### src/rtl/control_sequencer.sv
`default_nettype none
// ============================================================================
// Module      : control_sequencer
// Description : Hardwired control unit for the Mini-SRC datapath. It steps
//               through instruction fetch (T0-T2) and the three-operand ALU
//               execute sequence (T3-T5), waits in T1 for memory, and stops
//               in HALT on a halt opcode or an unsupported opcode.
// Ports       : clock      - rising-edge system clock
//               clear      - asynchronous active-low reset
//               ir         - instruction register contents from the datapath
//               mem_ready  - Mdatain valid; sampled on the edge leaving T1
//               PCout, Zlowout, MDRout            - bus drive enables
//               MARin, PCin, MDRin, IRin, Yin, Zlowin - register load enables
//               IncPC, Read                       - PC increment, memory read
//               Gra, Grb, Grc, Rin, Rout          - general register selects
//               alu_op     - ALU opcode to the datapath
//               run        - high while sequencing (T0-T5)
//               illegal    - sticky flag for an unsupported opcode
// Revision    : 1.0 - initial release
// ============================================================================
module control_sequencer #(
  parameter logic [4:0] HALT_OP = 5'b11011,
  parameter int         OP_W    = 5
) (
  input  logic            clock,
  input  logic            clear,
  input  logic [31:0]     ir,
  input  logic            mem_ready,
  output logic            PCout,
  output logic            Zlowout,
  output logic            MDRout,
  output logic            MARin,
  output logic            PCin,
  output logic            MDRin,
  output logic            IRin,
  output logic            Yin,
  output logic            Zlowin,
  output logic            IncPC,
  output logic            Read,
  output logic            Gra,
  output logic            Grb,
  output logic            Grc,
  output logic            Rin,
  output logic            Rout,
  output logic [OP_W-1:0] alu_op,
  output logic            run,
  output logic            illegal
);

  typedef enum logic [2:0] {
    S_RST  = 3'd0,
    S_T0   = 3'd1,
    S_T1   = 3'd2,
    S_T2   = 3'd3,
    S_T3   = 3'd4,
    S_T4   = 3'd5,
    S_T5   = 3'd6,
    S_HALT = 3'd7
  } state_t;

  typedef struct packed {
    logic PCout;
    logic Zlowout;
    logic MDRout;
    logic MARin;
    logic PCin;
    logic MDRin;
    logic IRin;
    logic Yin;
    logic Zlowin;
    logic IncPC;
    logic Read;
    logic Gra;
    logic Grb;
    logic Grc;
    logic Rin;
    logic Rout;
    logic run;
  } ctrl_t;

  state_t             state_q, state_d;
  ctrl_t              ctrl_q, ctrl_d;
  logic [OP_W-1:0]    alu_op_q, alu_op_d;
  logic               illegal_q, illegal_d;

  logic [4:0]         op;
  logic [OP_W-1:0]    op_xlate;
  logic               op_valid;

  // ra/rb/rc are decoded inside the datapath through Gra/Grb/Grc; only the
  // opcode field is needed here.
  logic               unused_ir_fields;
  assign unused_ir_fields = ^ir[26:0];

  assign op = ir[31:27];

  // Instruction opcode to datapath ALU opcode.
  always_comb begin
    op_valid = 1'b1;
    op_xlate = '0;
    case (op)
      5'b00011: op_xlate = OP_W'(5'b00011); // add
      5'b00100: op_xlate = OP_W'(5'b00100); // sub
      5'b00101: op_xlate = OP_W'(5'b01010); // and
      5'b00110: op_xlate = OP_W'(5'b01011); // or
      5'b00111: op_xlate = OP_W'(5'b00101); // shr
      5'b01000: op_xlate = OP_W'(5'b01001); // shra
      5'b01001: op_xlate = OP_W'(5'b00110); // shl
      5'b01010: op_xlate = OP_W'(5'b00111); // ror
      5'b01011: op_xlate = OP_W'(5'b01000); // rol
      default:  op_valid = 1'b0;
    endcase
  end

  // Next state and sticky illegal flag.
  always_comb begin
    state_d   = state_q;
    illegal_d = illegal_q;
    case (state_q)
      S_RST:  state_d = S_T0;
      S_T0:   state_d = S_T1;
      S_T1:   if (mem_ready) state_d = S_T2;
      S_T2:   state_d = S_T3;
      S_T3: begin
        if (op == HALT_OP) begin
          state_d = S_HALT;
        end else if (!op_valid) begin
          state_d   = S_HALT;
          illegal_d = 1'b1;
        end else begin
          state_d = S_T4;
        end
      end
      S_T4:   state_d = S_T5;
      S_T5:   state_d = S_T0;
      S_HALT: state_d = S_HALT;
      default: state_d = S_RST;
    endcase
  end

  // Outputs are registered, so they are decoded from the state being
  // entered; each strobe is then valid for the whole of its state.
  always_comb begin
    ctrl_d   = '0;
    alu_op_d = alu_op_q;
    case (state_d)
      S_T0: begin
        ctrl_d.PCout  = 1'b1;
        ctrl_d.MARin  = 1'b1;
        ctrl_d.IncPC  = 1'b1;
        ctrl_d.Zlowin = 1'b1;
      end
      S_T1: begin
        ctrl_d.Zlowout = 1'b1;
        ctrl_d.PCin    = 1'b1;
        ctrl_d.Read    = 1'b1;
        ctrl_d.MDRin   = 1'b1;
      end
      S_T2: begin
        ctrl_d.MDRout = 1'b1;
        ctrl_d.IRin   = 1'b1;
      end
      S_T3: begin
        ctrl_d.Grb  = 1'b1;
        ctrl_d.Rout = 1'b1;
        ctrl_d.Yin  = 1'b1;
      end
      S_T4: begin
        ctrl_d.Grc    = 1'b1;
        ctrl_d.Rout   = 1'b1;
        ctrl_d.Zlowin = 1'b1;
        alu_op_d      = op_xlate;
      end
      S_T5: begin
        ctrl_d.Zlowout = 1'b1;
        ctrl_d.Gra     = 1'b1;
        ctrl_d.Rin     = 1'b1;
      end
      default: ctrl_d = '0;
    endcase
    ctrl_d.run = (state_d != S_RST) && (state_d != S_HALT);
  end

  always_ff @(posedge clock or negedge clear) begin
    if (!clear) begin
      state_q   <= S_RST;
      ctrl_q    <= '0;
      alu_op_q  <= '0;
      illegal_q <= 1'b0;
    end else begin
      state_q   <= state_d;
      ctrl_q    <= ctrl_d;
      alu_op_q  <= alu_op_d;
      illegal_q <= illegal_d;
    end
  end

  assign PCout   = ctrl_q.PCout;
  assign Zlowout = ctrl_q.Zlowout;
  assign MDRout  = ctrl_q.MDRout;
  assign MARin   = ctrl_q.MARin;
  assign PCin    = ctrl_q.PCin;
  assign MDRin   = ctrl_q.MDRin;
  assign IRin    = ctrl_q.IRin;
  assign Yin     = ctrl_q.Yin;
  assign Zlowin  = ctrl_q.Zlowin;
  assign IncPC   = ctrl_q.IncPC;
  assign Read    = ctrl_q.Read;
  assign Gra     = ctrl_q.Gra;
  assign Grb     = ctrl_q.Grb;
  assign Grc     = ctrl_q.Grc;
  assign Rin     = ctrl_q.Rin;
  assign Rout    = ctrl_q.Rout;
  assign run     = ctrl_q.run;
  assign alu_op  = alu_op_q;
  assign illegal = illegal_q;

endmodule
`default_nettype wire

### config.mk
export PLATFORM = asap7
export DESIGN_NAME = control_sequencer
export DESIGN_NICKNAME = d
export VERILOG_FILES = /design/src/rtl/control_sequencer.sv
export SDC_FILE = /design/constraint.sdc
export NUM_CORES = 1
export LEC_CHECK = 0
export ABC_AREA = 0
export BUFFER_PORTS_ARGS = -buffer_cell BUFx2_ASAP7_75t_R
export CORE_ASPECT_RATIO = 0.7
export CORE_UTILIZATION = 50
export CORNER = TC
export CTS_CLUSTER_SIZE = 20
export DETAILED_ROUTE_END_ITERATION = 12
export PLACE_DENSITY_LB_ADDON = 0.2
export SLEW_MARGIN = 20
export SYNTH_ARGS = -nofsm -noshare
export SYNTH_HDL_FRONTEND = slang
export SYNTH_SLANG_ARGS = --single-unit
### constraint.sdc
# times in ps, capacitances in fF
create_clock -name clock -period 595 [get_ports clock]
set_clock_uncertainty 10 [all_clocks]
set_input_delay 148.75 -clock clock [delete_from_list [all_inputs] [get_ports clock]]
set_output_delay 148.75 -clock clock [all_outputs]
set_load 1 [all_outputs]
### asap7_excerpts/config.mk
# Excerpt of asap7/config.mk
# The design's config.mk overrides what is set with ?=.
export DONT_USE_CELLS          = *x1p*_ASAP7* *xp*_ASAP7*
export DONT_USE_CELLS          += SDF* ICG*
export MIN_ROUTING_LAYER       ?= M2
export MIN_CLK_ROUTING_LAYER   ?= M4
export MAX_ROUTING_LAYER       ?= M7
### asap7_excerpts/tech.lef
# Excerpt of asap7/lef/asap7_tech_1x_201209.lef
LAYER M2
  TYPE ROUTING ;
  DIRECTION HORIZONTAL ;
  WIDTH 0.018 ;
  PITCH 0.045 0.036 ;
END M2
LAYER M3
  TYPE ROUTING ;
  DIRECTION VERTICAL ;
  PITCH 0.036 ;
  WIDTH 0.018 ;
END M3
LAYER M4
  TYPE ROUTING ;
  DIRECTION HORIZONTAL ;
  PITCH 0.048 ;
  WIDTH 0.024 ;
END M4
LAYER M5
  TYPE ROUTING ;
  DIRECTION VERTICAL ;
  PITCH 0.048 ;
  WIDTH 0.024 ;
END M5
LAYER M6
  TYPE ROUTING ;
  DIRECTION HORIZONTAL ;
  PITCH 0.064 ;
  WIDTH 0.032 ;
END M6
LAYER M7
  TYPE ROUTING ;
  DIRECTION VERTICAL ;
  PITCH 0.064 ;
  WIDTH 0.032 ;
  TYPE ROUTING ;
  DIRECTION VERTICAL ;
END M7
# Excerpt of asap7/lef/asap7sc7p5t_28_R_1x_220121a.lef
SITE asap7sc7p5t
  CLASS CORE ;
  SIZE 0.054 BY 0.270 ;
END asap7sc7p5t
### asap7_excerpts/setRC.tcl
# Excerpt of asap7/setRC.tcl
# kohm/um and fF/um, for estimates until the routed wires are extracted.
set_layer_rc -layer M2 -resistance 4.62311E-02 -capacitance 1.84542E-01
set_layer_rc -layer M3 -resistance 3.63251E-02 -capacitance 1.53955E-01
set_layer_rc -layer M4 -resistance 2.03083E-02 -capacitance 1.89434E-01
set_layer_rc -layer M5 -resistance 1.93005E-02 -capacitance 1.71593E-01
set_layer_rc -layer M6 -resistance 1.18619E-02 -capacitance 1.76146E-01
set_layer_rc -layer M7 -resistance 1.25311E-02 -capacitance 1.47030E-01
set_wire_rc -signal -resistance 3.23151E-02 -capacitance 1.73323E-01
set_wire_rc -clock -resistance 5.13971E-02 -capacitance 1.44549E-01
### asap7_excerpts/cells.lib
/* Excerpt of the cell library that the flow read, with its values unchanged. Cells: for some kinds
   of gate, the type with the most total area after synthesis of the first run. Some cells of the
   worst setup path after layout of the first run are included. Some of that path's arcs have their
   delay table, in full. Units and nominal conditions, the same in each file, are given once. Other
   cells, attributes and tables are omitted. */
/* asap7/lib/NLDM/asap7sc7p5t_INVBUF_RVT_TT_nldm_220122.lib.gz */
library (asap7sc7p5t_INVBUF_RVT_TT_nldm_211120) {
  delay_model : table_lookup;
  capacitive_load_unit (1,ff);
  leakage_power_unit : "1pW";
  time_unit : "1ps";
  voltage_unit : "1V";
  nom_temperature : 25;
  nom_voltage : 0.7;
  operating_conditions (PVT_0P7V_25C) {
    process : 1;
    temperature : 25;
    voltage : 0.7;
  }
  lu_table_template (delay_template_7x7_x1) {
    variable_1 : input_net_transition;
    variable_2 : total_output_net_capacitance;
  }
  cell (BUFx2_ASAP7_75t_R) {
    area : 0.0729;
    pin (Y) {
      direction : output;
      function : "A";
      max_capacitance : 92.16;
      timing () {
        related_pin : "A";
        timing_sense : positive_unate;
        timing_type : combinational;
        cell_rise (delay_template_7x7_x1) {
          index_1 ("5, 10, 20, 40, 80, 160, 320");
          index_2 ("1.44, 2.88, 5.76, 11.52, 23.04, 46.08, 92.16");
          values ( \
            "17.1391, 20.4947, 26.5415, 38.1179, 60.9729, 106.576, 197.685", \
            "18.9382, 22.2233, 28.3809, 39.8884, 62.7182, 108.327, 199.436", \
            "22.2077, 25.515, 31.5351, 43.0399, 65.9169, 111.526, 202.637", \
            "27.6291, 31.04, 37.1229, 48.6769, 71.4952, 117.088, 208.215", \
            "34.9755, 38.488, 44.615, 56.2311, 79.1033, 124.755, 215.846", \
            "44.65, 48.4698, 54.6971, 66.3408, 89.2373, 135.164, 226.117", \
            "56.8816, 61.3067, 67.9985, 79.7046, 102.412, 148.057, 239.265" \
          );
        }
      }
    }
    pin (A) {
      direction : input;
      capacitance : 0.534279;
      rise_capacitance : 0.534279;
      fall_capacitance : 0.53423;
    }
  }
  cell (INVx1_ASAP7_75t_R) {
    area : 0.04374;
    leakage_power () {
      value : 51.1588;
    }
    pin (Y) {
      direction : output;
      function : "!A";
      max_capacitance : 46.08;
      timing () {
        related_pin : "A";
        timing_sense : negative_unate;
        timing_type : combinational;
        cell_rise (delay_template_7x7_x1) {
          index_1 ("5, 10, 20, 40, 80, 160, 320");
          index_2 ("0.72, 1.44, 2.88, 5.76, 11.52, 23.04, 46.08");
          values ( \
            "6.90715, 9.84125, 15.5755, 26.9756, 49.6911, 95.0852, 185.841", \
            "8.69936, 11.6159, 17.3129, 28.738, 51.4415, 96.774, 187.526", \
            "11.5932, 15.2686, 21.1646, 32.4575, 55.0418, 100.506, 191.151", \
            "15.6899, 20.6986, 28.2361, 39.9619, 62.513, 107.798, 198.791", \
            "21.0838, 28.1233, 38.7407, 54.3196, 77.9532, 123.03, 213.516", \
            "28.5652, 38.3047, 53.061, 74.7708, 106.1, 154.007, 243.749", \
            "38.8422, 52.0426, 72.259, 102.852, 146.785, 210.057, 305.864" \
          );
        }
      }
    }
    pin (A) {
      direction : input;
      capacitance : 0.619928;
      rise_capacitance : 0.619928;
      fall_capacitance : 0.619647;
    }
  }
}
/* asap7/lib/NLDM/asap7sc7p5t_OA_RVT_TT_nldm_211120.lib.gz */
library (asap7sc7p5t_OA_RVT_TT_nldm_211120) {
  cell (OA21x2_ASAP7_75t_R) {
    area : 0.10206;
    leakage_power () {
      value : 177.822;
    }
    pin (Y) {
      direction : output;
      function : "(A1 * B) + (A2 * B)";
      max_capacitance : 92.16;
    }
    pin (A1) {
      direction : input;
      capacitance : 0.554684;
      rise_capacitance : 0.547145;
      fall_capacitance : 0.554684;
    }
    pin (A2) {
      direction : input;
      capacitance : 0.584891;
      rise_capacitance : 0.583924;
      fall_capacitance : 0.584891;
    }
    pin (B) {
      direction : input;
      capacitance : 0.572654;
      rise_capacitance : 0.572654;
      fall_capacitance : 0.565111;
    }
  }
}
/* asap7/lib/NLDM/asap7sc7p5t_SEQ_RVT_TT_nldm_220123.lib */
library (asap7sc7p5t_SEQ_RVT_TT_nldm_220123) {
  cell (DFFASRHQNx1_ASAP7_75t_R) {
    area : 0.37908;
    leakage_power () {
      value : 288.555;
    }
    pin (QN) {
      direction : output;
      function : "IQN";
      max_capacitance : 46.08;
    }
    pin (CLK) {
      direction : input;
      capacitance : 0.462899;
      rise_capacitance : 0.462899;
      fall_capacitance : 0.461096;
    }
    pin (D) {
      direction : input;
      capacitance : 0.561679;
      rise_capacitance : 0.561679;
      fall_capacitance : 0.558755;
    }
    pin (RESETN) {
      direction : input;
      capacitance : 0.73979;
      rise_capacitance : 0.73979;
      fall_capacitance : 0.737324;
    }
    pin (SETN) {
      direction : input;
      capacitance : 1.07945;
      rise_capacitance : 1.07724;
      fall_capacitance : 1.07945;
    }
    ff (IQN,IQNN) {
      clear : "!SETN";
      clocked_on : "CLK";
      next_state : "!D";
      preset : "!RESETN";
    }
  }
}
/* asap7/lib/NLDM/asap7sc7p5t_SIMPLE_RVT_TT_nldm_211120.lib.gz */
library (asap7sc7p5t_SIMPLE_RVT_TT_nldm_211120) {
  cell (AND3x1_ASAP7_75t_R) {
    area : 0.08748;
    leakage_power () {
      value : 100.76;
    }
    pin (Y) {
      direction : output;
      function : "(A * B * C)";
      max_capacitance : 46.08;
    }
    pin (A) {
      direction : input;
      capacitance : 0.589755;
      rise_capacitance : 0.589102;
      fall_capacitance : 0.589755;
    }
    pin (B) {
      direction : input;
      capacitance : 0.553015;
      rise_capacitance : 0.553015;
      fall_capacitance : 0.541101;
    }
    pin (C) {
      direction : input;
      capacitance : 0.55229;
      rise_capacitance : 0.55229;
      fall_capacitance : 0.539277;
    }
  }
}
The excerpt's cells in the synthesized netlist of the first run --
Instances and area:
- DFFASRHQNx1 | count 18, area 6.823 µm²
- INVx1 | count 23, area 1.006 µm²
- OA21x2 | count 8, area 0.816 µm²
- AND3x1 | count 7, area 0.612 µm²
- BUFx2 | count 8, area 0.583 µm²
- types not in the excerpt (23) | count 43, area 4.841 µm²
- total | count 107, area 14.682 µm²

Slew, load and delay along the final worst setup path of the first run --
Loads are pin plus wire capacitance. Wire resistance can move a delay away from a plain table lookup.
Start of the path: kind register -> output, launch clock arrival 44.7 ps
Arcs:
- DFFASRHQNx1 | arc CLK to QN, edge in and out rise to fall, wire delay to the input 0.0 ps, input slew 30.2 ps, fanout 2, load capacitance 2.28 fF, arc delay 71.3 ps
- INVx1 | arc A to Y, edge in and out fall to rise, wire delay to the input 0.1 ps, input slew 34.5 ps, fanout 1, load capacitance 0.66 fF, arc delay 14.1 ps
- BUFx2 | arc A to Y, edge in and out rise to rise, wire delay to the input 0.1 ps, input slew 15.3 ps, fanout 1, load capacitance 1.15 fF, arc delay 20.0 ps
End of the path: data arrival time 150.4 ps, data required time 436.2 ps, slack 285.8 ps

==> impl_results.md, run 1 <==
- Max transition margin: 74.15%
- Post-layout net count: between 150 and 200
- Most common cell after layout, fill and taps aside: BUFx2
- Worst EP arrival: 150 ps
- Post-synth top area share: 46.47%
- Worst skew pair latency: 45 ps
- Largest net degree at the start of global routing: 19
- Final ANT Viol Nets: 0
- Worst-path clk slew: 30 ps
- GRT Total Usage: under 10%
- Critical setup path kind: reg2out
- Cells after Synth: 107
- Warnings, synthesis: 1
- FILL cells: between 150 and 200
- Core Area: 27.76 um2
- Pre-CTS setup slack: 265.7 ps
- Max reg flops: 4
- Post-synthesis cell type count: 28
- Count of final hold-check violations: 0
- DR iter-0 viols: 25
- Detail Placement HPWL: 180.4 um
- Sequential share of the synthesized area: 46.47%
- Row count: 16
- CP Capture Type: primary output
- Tcrit/Tclk final: between 50% and 60%
- First-pass GRT wire length: about 380 um
- Register-to-Register Path Depth: 4
- CTS Root Cell: BUFx2
- CTS Sinks: 18
- Cell taking the most area after synthesis: DFFASRHQNx1
- Net switching power: between 0.05 and 0.06 mW
- Max Cap Viol: 0
- Pwr/cell area: roughly 8900 nW/um2
- Post-Syn Area per Cell: 0.1372 um2
- # DRC: 0
- Max incr delay on CP: between 70 and 80 ps
- Port Buffers: 29
- Synthesized area: 14.68 um2
- Bufs on Longest Clock Path: 2
- Commonest cells after routing, fill and taps aside: 32 x BUFx2, 23 x INVx1, 18 x DFFASRHQNx1, 18 x TIEHIx1, 8 x OA21x2
- Sequential share of power: 39.3%
- Detailed-route via count: 938
- Final setup fails: 0
- Switching Share: between 30% and 40%
- Worst Path Required: 436 ps
- Worst path bufs/invs: 2
- Vias in the first global route: 926
- Comb pwr share: approximately 47%
- H-tree Lvls: 1
- ANT cells: 0
- Share of cells above drive strength 1: 40.69%
- Worst path top cell family by delay: flip-flops
- Critical Path Start Type: register
- CTS tree: built
- Crit. path cell count: 2
- Hold Path Depth: 1
- Hold Startpoint: illegal$_DFFE_PN0P_
- Crit Reg-Reg Startpoint: state_q[2]$_DFF_PN0_
- Min Tclk post-route: a little over 300 ps
- Die width: between 8 and 9 um
- Top cells by area, synth: DFFASRHQNx1 46%, INVx1 6.9%, OA21x2 5.6%, AND3x1 4.2%, BUFx2 4.0%
- Leak pwr: 11.85 nW
- Slew @ Worst Pin: 82.71 ps
- Post-route worst setup slack: 285.8 ps
- Number of detailed-route iterations in the first pass: 2
- Overall routed net length: 217 um
- Reg-to-reg setup timing slack: about 350 ps
- Max Slew Vio Count: 0
- Routed vias/inst: about 5.3
- Reg2reg end: alu_op[1]$_DFFE_PN0P_
- Int Power: 0.1023 mW
- Synth Register Bits: 18
- Max Clock Freq: 3235 MHz
- RSZ-0062 raised after global routing: false
- Power share of the clock group: 13.6%
- Hold EP: illegal$_DFFE_PN0P_
- Critical-path maximum fanout: 2
- Status: finished clean
- CTS Buf Count: 3
- Area growth syn-to-layout: 21.35%
- Worst path slowest cell: DFFASRHQNx1
- Setup TNS: 0 ps
- Initial Util: between 50% and 60%
- Crit-path cells: INVx1, BUFx2
- Die Y-Extent: between 6 and 7 um
- Top-level I/O count: between 50 and 60
- Setup Fix Bufs, Post-CTS: 0
- GP Congestion: 0.4843
- GRT overflow: 0
- Min-Delay Path Class: reg2reg
- Post-CTS sizing: 0
- Routed len/inst: 1.226 um
- Hold_buf cts: 0
- Die area: 55.37 um2
- Max VDD drop: 1997 uV
==> layer usage <==
metal,part of all wire (%),vias up,wire length (um),global-route usage [%]
M2,38,499,83,11.00
M7,0,-,0,0
M1,-,380,-,-
M3,45,42,98,10.61
M4,11,17,24,3.655
M6,0,0,0,0
M5,5.1,0,11,2.262
==> layout make-up <==
type,count,area [um2],share of cell area [%]
Tap cell,32,0.9331,5.237
Inverter,24,1.064,5.974
Multi-Input combinational cell,51,5.657,31.75
Sequential cell,18,6.823,38.30
Tie cell,19,0.8311,4.664
Timing Repair Buffer,29,2.114,11.87
Clock buffer,4,0.3937,2.209
==> worst max path at each step <==
stage,from,to,slack (ps)
global route,illegal$_DFFE_PN0P_,illegal,280
finish,illegal$_DFFE_PN0P_,illegal,286
detailed placement,ir[29],alu_op[1]$_DFFE_PN0P_,266
global placement,ir[29],alu_op[1]$_DFFE_PN0P_,267
floorplan,ir[30],alu_op[1]$_DFFE_PN0P_,290
CTS,illegal$_DFFE_PN0P_,illegal,285
==> kinds of logic (layout without fill, tap and decap cells) <==
family | Yosys count | count (layout) | synth area share [%]
DFF | 18 | 18 | 46.47
AOI/OAI and AO/OA | 22 | 22 | 16.98
xor gates and xnor gates | 3 | 3 | 3.277
buffers and inverters | 36 | 57 | 14.40
and+or+nand+nor | 26 | 26 | 18.27
other | 2 | 19 | 0.5958
==> metrics by stage <==
step / hold WS [ps] / power [mW] / std cells / utilization [%] / cell area (um2)
5_1_grt: 48.09 / 0.1661 / 177 / 64.18 / 17.82
2_1_floorplan: 43.52 / 0.1241 / 124 / - / 15.43
6_report: 46.24 / 0.1592 / 177 / 64.18 / 17.82
3_5_place_dp: 47.11 / 0.1395 / 173 / 62.76 / 17.42
4_1_cts: 46.05 / 0.1606 / 177 / 64.18 / 17.82
3_3_place_gp: 45.44 / 0.1386 / 173 / 62.76 / 17.42
==> worst register-to-register path, stage by stage, from the launching register on <==
cell and delay [ps]:
DFFASRHQNx1 91, INVx1 40, AND3x4 40, AND4x1 34
AO21x2 18
==> power groups by stage <==
stage	logic (mW)	clock network, mW	registers (mW)
after floorplan	0.0659	0	0.0582
after global placement	0.0749	0	0.0637
after detailed placement	0.0756	0	0.0639
after CTS	0.0759	0.0219	0.0627
after global routing	0.0794	0.0231	0.0636
final	0.0750	0.0217	0.0625
==> cells in the mapped netlist, drive strengths merged <==
library cell,count
DFFASRHQN,18
OR3,1
XNOR2,1
XOR2,2
AND3,9
NOR2,2
AO211,2
INV,24
AND2,2
AO22,1
OR2,3
AOI21,1
AND4,3
OAI21,2
BUF,12
OA21,8
TIELO,1
NAND2,6
AO21,8
TIEHI,1
Power figures use the tool's default switching activity.
==> run 2, diff against run 1 <==
--- a/config.mk
+++ b/config.mk
@@ -8,7 +8,7 @@
 export ABC_AREA = 0
 export BUFFER_PORTS_ARGS = -buffer_cell BUFx2_ASAP7_75t_R
 export CORE_ASPECT_RATIO = 0.7
-export CORE_UTILIZATION = 50
+export CORE_UTILIZATION = 42
 export CORNER = TC
 export CTS_CLUSTER_SIZE = 20
 export DETAILED_ROUTE_END_ITERATION = 12
==> constraint.sdc (replaced) <==
# times in ps, capacitances in fF
create_clock -name clock -period 270 [get_ports clock]
set_clock_uncertainty 10 [all_clocks]
set_input_delay 67.5 -clock clock [delete_from_list [all_inputs] [get_ports clock]]
set_output_delay 67.5 -clock clock [all_outputs]
set_load 1 [all_outputs]
==> run 2 against run 1 <==
Against the previous run: clock power grew 120%; worst setup slack worse by 250 ps; highest routed layer unchanged; critical endpoint is now alu_op[1]$_DFFE_PN0P_; sequential power up 110%; worst hold slack lost 30 ps; critical path depth grew 2; sequential share of layout area down 0.62 points; cell count is 3.4% higher; via count is 1.4% higher; largest cell class unchanged; cell area increased by 1.6%; clock-buffer cell count is the same; register-to-register slack got worse by 310 ps.
==> impl_results.md, run 2 (synthesized netlist as in run 1, its figures left out) <==
- Max reg flops: 4 (unchanged)
- RSZ-0062 raised after global routing: false (unchanged)
- CP Capture Type: register (was primary output)
- Crit-path cells: INVx1, AND3x4, AND4x1, AO21x2 (was INVx1, BUFx2)
- Detail Placement HPWL: 175.7 um (was 180.4 um)
- Port Buffers: 29 (unchanged)
- Die width: 9.066 um (was 8.476 um)
- Status: finished clean (unchanged)
- Final core utilization: 53.08% (was 64.18%)
- Detailed-route via count: 951 (was 938)
- Worst path bufs/invs: 1 (was 2)
- Pwr/cell area: 19,720 nW/um2 (was 8936 nW/um2)
- Max incr delay on CP: 91 ps (was 71 ps)
- CTS tree: built (unchanged)
- Critical setup path kind: reg2reg (was reg2out)
- Routed vias/inst: 5.197 (was 5.299)
- Max transition margin: 75.10% (was 74.15%)
- Tcrit/Tclk final: between 80 and 90%
- Hold_buf cts: 0 (unchanged)
- GRT overflow: 0 (unchanged)
- Pre-CTS setup slack: 20.73 ps (was 265.7 ps)
- Final setup fails: 0 (unchanged)
- Largest net degree at the start of global routing: 19 (unchanged)
- Worst-path clk slew: 32 ps (was 30 ps)
- Max Clock Freq: approximately 4400 MHz
- Routed len/inst: 1.186 um (was 1.226 um)
- Overall routed net length: 217 um (unchanged)
- Row count: 18 (was 16)
- Area growth syn-to-layout: 23.34% (was 21.35%)
- ANT cells: 0 (unchanged)
- Multi-input gate area: 5.657 um2 (unchanged)
- Reg2reg end: alu_op[1]$_DFFE_PN0P_ (unchanged)
- Seq. cell area: 6.823 um2 (unchanged)
- Hold Slack: 16.29 ps (was 46.24 ps)
- CTS Buf Count: 3 (unchanged)
- Crit Reg-Reg Startpoint: state_q[2]$_DFF_PN0_ (unchanged)
- Final instance area: 18.11 um2 (was 17.82 um2)
- Core Area: 34.12 um2 (was 27.76 um2)
- Critical Path Start Type: register (unchanged)
- Worst Path Required: 290 ps (was 436 ps)
- Post-CTS sizing: 0 (unchanged)
- Worst path top cell family by delay: flip-flops (unchanged)
- Setup Fix Bufs, Post-CTS: 0 (unchanged)
- Max Cap Viol: 0 (unchanged)
- First-pass GRT wire length: 380 um (was 381 um)
- Top-level I/O count: 58 (unchanged)
- Post-layout net count: 183 (was 181)
- Min Tclk post-route: 229.7 ps
- Max Slew Vio Count: 0 (unchanged)
- Max VDD drop: 4848 uV (was 1997 uV)
- Register-to-Register Path Depth: 4 (unchanged)
- Setup TNS: 0 ps (unchanged)
- Slew @ Worst Pin: 79.69 ps (was 82.71 ps)
- Critical-path maximum fanout: 8 (was 2)
- Number of detailed-route iterations in the first pass: 3 (was 2)
- Worst EP arrival: 249 ps (was 150 ps)
- GP Congestion: 0.4635 (was 0.4843)
- Most common cell after layout, fill and taps aside: BUFx2 (unchanged)
- Reg-to-reg setup timing slack: 40 ps (was 348 ps)
- DP Area: 17.71 um2 (was 17.42 um2)
- Vias in the first global route: 924 (was 926)
- CTS Root Cell: BUFx2 (unchanged)
- Min-Delay Path Class: in2async (was reg2reg)
- FILL cells: 196 (was 153)
- Leak pwr: 12.07 nW (was 11.85 nW)
- Initial Util: 43.03% (was 52.89%)
- Worst path slowest cell: DFFASRHQNx1 (unchanged)
- CTS Sinks: 18 (unchanged)
- Count of final hold-check violations: 0 (unchanged)
- DR iter-0 viols: 14 (was 25)
- Worst skew pair latency: 44 ps (was 45 ps)
- Share of cells above drive strength 1: 41.50% (was 40.69%)
- GRT Total Usage: 4.686% (was 5.556%)
- Commonest cells after routing, fill and taps aside: 32 x BUFx2, 23 x INVx1, 18 x DFFASRHQNx1, 18 x TIEHIx1, 8 x OA21x2 (unchanged)
- Die Y-Extent: 6.946 um (was 6.533 um)
- Final ANT Viol Nets: 0 (unchanged)
- Crit path from: state_q[2]$_DFF_PN0_ (was illegal$_DFFE_PN0P_)
- Die area: 62.97 um2 (was 55.37 um2)
- Bufs on Longest Clock Path: 2 (unchanged)
- # DRC: 0 (unchanged)
- H-tree Lvls: 1 (unchanged)
- Post-route worst setup slack: 40.32 ps (was 285.8 ps)
==> run 2: worst register-to-register path: cells and delay by family, from the launching register on <==
kind,cells,stage delay [ps]
compound gates,1,18
buf+inv,1,28
simple gates,2,69
flops,1,91
==> run 2: cell type report <==
cell class / count / area share (%)
Clock buffer: 4 / 2.174
Inverter: 24 / 5.878
Multi-Input combinational cell: 51 / 31.24
Sequential cell: 18 / 37.68
Tap cell: 36 / 5.797
Tie cell: 19 / 4.589
Timing Repair Buffer: 31 / 12.64
==> run 2: power by group <==
part           internal, mW  switching (mW)
logic                0.0927          0.0833
clock network        0.0239          0.0240
registers             0.114          0.0194
==> run 2: worst max-delay path by stage <==
stage,to,slack (ps),cells after the start
floorplan,alu_op[1]$_DFFE_PN0P_,46,5
global placement,alu_op[1]$_DFFE_PN0P_,22,5
detailed placement,alu_op[1]$_DFFE_PN0P_,21,5
CTS,alu_op[1]$_DFFE_PN0P_,38,4
global route,alu_op[1]$_DFFE_PN0P_,32,4
finish,alu_op[1]$_DFFE_PN0P_,40,4
==> run 2: per-layer routing <==
layer / part of all wire, % / vias to the layer above / GRT usage, % / wire length, um
M2: 39 / 501 / 10.22 / 85
M1: - / 384 / - / -
M6: 0 / 0 / 0 / 0
M4: 12 / 16 / 2.429 / 25
M3: 44 / 50 / 8.350 / 95
M7: 0 / - / 0 / 0
M5: 4.6 / 0 / 2.399 / 10
==> run 2: metrics by stage <==
stage / instances / total power, mW
floorplan: 124 / 0.2735
global placement: 179 / 0.3120
detailed placement: 179 / 0.3138
CTS: 183 / 0.3605
global route: 183 / 0.3725
finish: 183 / 0.3571
==> run 3, diff against run 2 <==
--- a/config.mk
+++ b/config.mk
@@ -5,10 +5,10 @@
 export SDC_FILE = /design/constraint.sdc
 export NUM_CORES = 1
 export LEC_CHECK = 0
-export ABC_AREA = 0
+export ABC_AREA = 1
 export BUFFER_PORTS_ARGS = -buffer_cell BUFx2_ASAP7_75t_R
 export CORE_ASPECT_RATIO = 0.7
-export CORE_UTILIZATION = 42
+export CORE_UTILIZATION = 43
 export CORNER = TC
 export CTS_CLUSTER_SIZE = 20
 export DETAILED_ROUTE_END_ITERATION = 12
==> run 3 against run 2 <==
Against the previous run: sequential power about the same; first-iteration DRC count up 21%; fmax down 9.2%; cell area up 7.4%; register-to-register slack worse by 23 ps; via count up 2.2%; power up 11%; sequential share of layout area down 2.6 points; area after synthesis up 6.2%; critical path depth up 2; wire length up 1.8%; critical path type unchanged; largest cell class unchanged.
==> impl_results.md, run 3 <==
- Complex-gate fraction of the synthesized area: 10.76% (was 16.98%)
- H-tree Lvls: 1 (unchanged)
- Critical Path Start Type: register (unchanged)
- Post-Syn Area per Cell: 0.1321 um2 (was 0.1372 um2)
- Critical-path maximum fanout: 7 (was 8)
- Row count: 18 (unchanged)
- Most common cell after layout, fill and taps aside: BUFx2 (unchanged)
- ANT cells: 0 (unchanged)
- CTS tree: built (unchanged)
- Post-synthesis cell type count: 23 (was 28)
- Setup Fix Bufs, Post-CTS: 0 (unchanged)
- Final ANT Viol Nets: 0 (unchanged)
- Die Y-Extent: 7.037 um (was 6.946 um)
- Warnings, synthesis: 1 (unchanged)
- Min Tclk post-route: 253.0 ps (was 229.7 ps)
- Max Cap Viol: 0 (unchanged)
- GRT overflow: 0 (unchanged)
- Main combinational cell family by area after synthesis: simple AND/OR/NAND/NOR gates (unchanged)
- Synth Register Bits: 18 (unchanged)
- Max transition margin: 74.11% (was 75.10%)
- Max VDD drop: 4542 uV (was 4848 uV)
- Routed vias/inst: 4.860 (was 5.197)
- # DRC: 0 (unchanged)
- Cell taking the most area after synthesis: DFFASRHQNx1 (unchanged)
- GRT Total Usage: 4.641% (was 4.686%)
- CTS Buf Count: 3 (unchanged)
- Post-layout net count: 201 (was 183)
- Area growth syn-to-layout: 24.79% (was 23.34%)
- Initial Util: 44.99% (was 43.03%)
- Setup TNS: 0 ps (unchanged)
- Overall routed net length: 221 um (was 217 um)
- Top-level I/O count: 58 (unchanged)
- Die area: 64.71 um2 (was 62.97 um2)
- Routed len/inst: 1.105 um (was 1.186 um)
- Tcrit/Tclk final: 93.71% (was 85.07%)
- Hold Slack: 16.48 ps (was 16.29 ps)
- Min-Delay Path Class: in2async (unchanged)
- Layout Cells excl Fill: 200 (was 183)
- Share of cells above drive strength 1: 33.54% (was 41.50%)
- Placed cells: 197 (was 179)
- RSZ-0062 raised after global routing: false (unchanged)
- XOR/XNOR Fraction of Synth Area: 1.029% (was 3.277%)
- Critical setup path kind: reg2reg (unchanged)
- Post-synth top area share: 43.78% (was 46.47%)
- CTS Root Cell: BUFx2 (unchanged)
- Port Buffers: 29 (unchanged)
- GP Congestion: 0.4568 (was 0.4635)
- Worst Path Required: 291 ps (was 290 ps)
- Detail Placement HPWL: 190.6 um (was 175.7 um)
- Detailed-route via count: 972 (was 951)
- Worst skew pair latency: 44 ps (about the same)
- Slew @ Worst Pin: 82.83 ps (was 79.69 ps)
- First-pass GRT wire length: 389 um (was 380 um)
- Number of detailed-route iterations in the first pass: 2 (was 3)
- Leak pwr: 12.68 nW (was 12.07 nW)
- Reg-to-reg setup timing slack: 17 ps (was 40 ps)
- Max reg flops: 4 (unchanged)
- Worst EP arrival: 274 ps (was 249 ps)
- Post-CTS sizing: 0 (unchanged)
- Largest net degree at the start of global routing: 19 (unchanged)
- Post-synth top cells: 25 x INVx1, 18 x DFFASRHQNx1, 12 x NOR2x1 (was 23 x INVx1, 18 x DFFASRHQNx1, 8 x BUFx2, 8 x OA21x2, 7 x AND3x1)
- FILL cells: 210 (was 196)
- CP Capture Type: register (unchanged)
- Top cells by area, synth: DFFASRHQNx1 44%, OAI21x1 7.5%, NAND3x1 7.2%, INVx1 7.0%, NOR2x1 6.7% (was DFFASRHQNx1 46%, INVx1 6.9%, OA21x2 5.6%, AND3x1 4.2%, BUFx2 4.0%)
- Core Area: 34.64 um2 (was 34.12 um2)
- Die width: 9.195 um (was 9.066 um)
- Commonest cells after routing, fill and taps aside: 32 x BUFx2, 25 x INVx1, 18 x DFFASRHQNx1, 18 x TIEHIx1, 12 x NOR2x1 (was 32 x BUFx2, 23 x INVx1, 18 x DFFASRHQNx1, 18 x TIEHIx1, 8 x OA21x2)
- FFs w/ async S/R, synth: 100.0% (unchanged)
- Max Clock Freq: 3952 MHz (was 4354 MHz)
- CTS Sinks: 18 (unchanged)
- Cells after Synth: 118 (was 107)
- Pwr/cell area: 20,410 nW/um2 (was 19,720 nW/um2)
- Max Slew Vio Count: 0 (unchanged)
- DR iter-0 viols: 17 (was 14)
- Final setup fails: 0 (unchanged)
- Hold_buf cts: 0 (unchanged)
- Adder-cell share of the synthesized area: 0% (unchanged)
- Vias in the first global route: 978 (was 924)
- Most frequent cell after synthesis: INVx1 (unchanged)
- Ys flop type: DFFASRHQNx1 (unchanged)
- Sequential share of the synthesized area: 43.78% (was 46.47%)
- Synthesized area: 15.59 um2 (was 14.68 um2)
- Simple-gate share of the synthesized area: 28.81% (was 18.27%)
- Status: finished clean (unchanged)
- Bufs on Longest Clock Path: 2 (unchanged)
- Worst-path clk slew: 29 ps (was 32 ps)
- Count of final hold-check violations: 0 (unchanged)
-- run 3: changes by cell type after synthesis, sizes merged, moves of 5 or more --
cell,previous run,this run
OA21,8,0
NAND2,6,13
NAND3,0,8
NOR2,2,13
OAI21,2,10
INV,24,31
AO21,8,3
AND3,9,3
-- run 3: per-layer routing --
metal  vias to the layer above  wire length [um]  global-route usage, %
M7                           -                 0                      0
M6                           0                 0                      0
M5                           0                10                  2.566
M4                          16                14                  1.543
M3                          39               101                  8.709
M2                         507                95                  10.16
M1                         410                 -                      -
-- run 3: layout make-up --
cell class	count	area [um2]	area share, %
flip-flops and latches	18	6.823	35.08
inverters	31	1.473	7.571
multi-input cells	57	6.328	32.53
well taps	36	1.050	5.397
clock buffers	3	0.2187	1.124
repair buffers	36	2.726	14.02
tie cells	19	0.8311	4.273
-- run 3: critical path, cell delays in order, from the launching register on --
cell and delay (ps):
DFFASRHQNx1 81, NAND2x1 31, AOI21x1 18, NAND2x2 15, OAI21x1 33, NAND2x1 25, AND2x2 24
-- run 3: final timing paths --
check / from / endpoint / cells after the start
max in group asynchronous: clear / alu_op[3]$_DFFE_PN0P_ / 1
min reg2reg: alu_op[2]$_DFFE_PN0P_ / alu_op[2]$_DFFE_PN0P_ / 3
min: clear / IncPC$_DFF_PN0_ / 1
max reg2reg: state_q[1]$_DFF_PN0_ / Rout$_DFF_PN0_ / 6
min in group clock: mem_ready / IRin$_DFF_PN0_ / 2
max: state_q[1]$_DFF_PN0_ / Rout$_DFF_PN0_ / 6
-- run 3: cell families after synthesis --
group / Yosys count
simple gates: 41
buf+inv: 41
flops: 18
compound gates: 15
other cells: 2
xor+xnor: 1
-- run 3: metrics by stage --
stage	util (%)	instance area, um2	total power [mW]	setup WS, ps
2_1_floorplan	-	16.33	0.3191	20.33
3_3_place_gp	55.51	19.23	0.3664	7.566
3_5_place_dp	55.51	19.23	0.3690	2.948
4_1_cts	56.14	19.45	0.4020	16.52
5_1_grt	56.14	19.45	0.4158	7.047
6_report	56.14	19.45	0.3969	16.98
-- run 3: where the power goes --
group	leakage (nW)	switching, mW	internal, mW
clock network	0.205	0.0225	0.0116
registers	2.95	0.0139	0.118
logic	9.52	0.137	0.0929
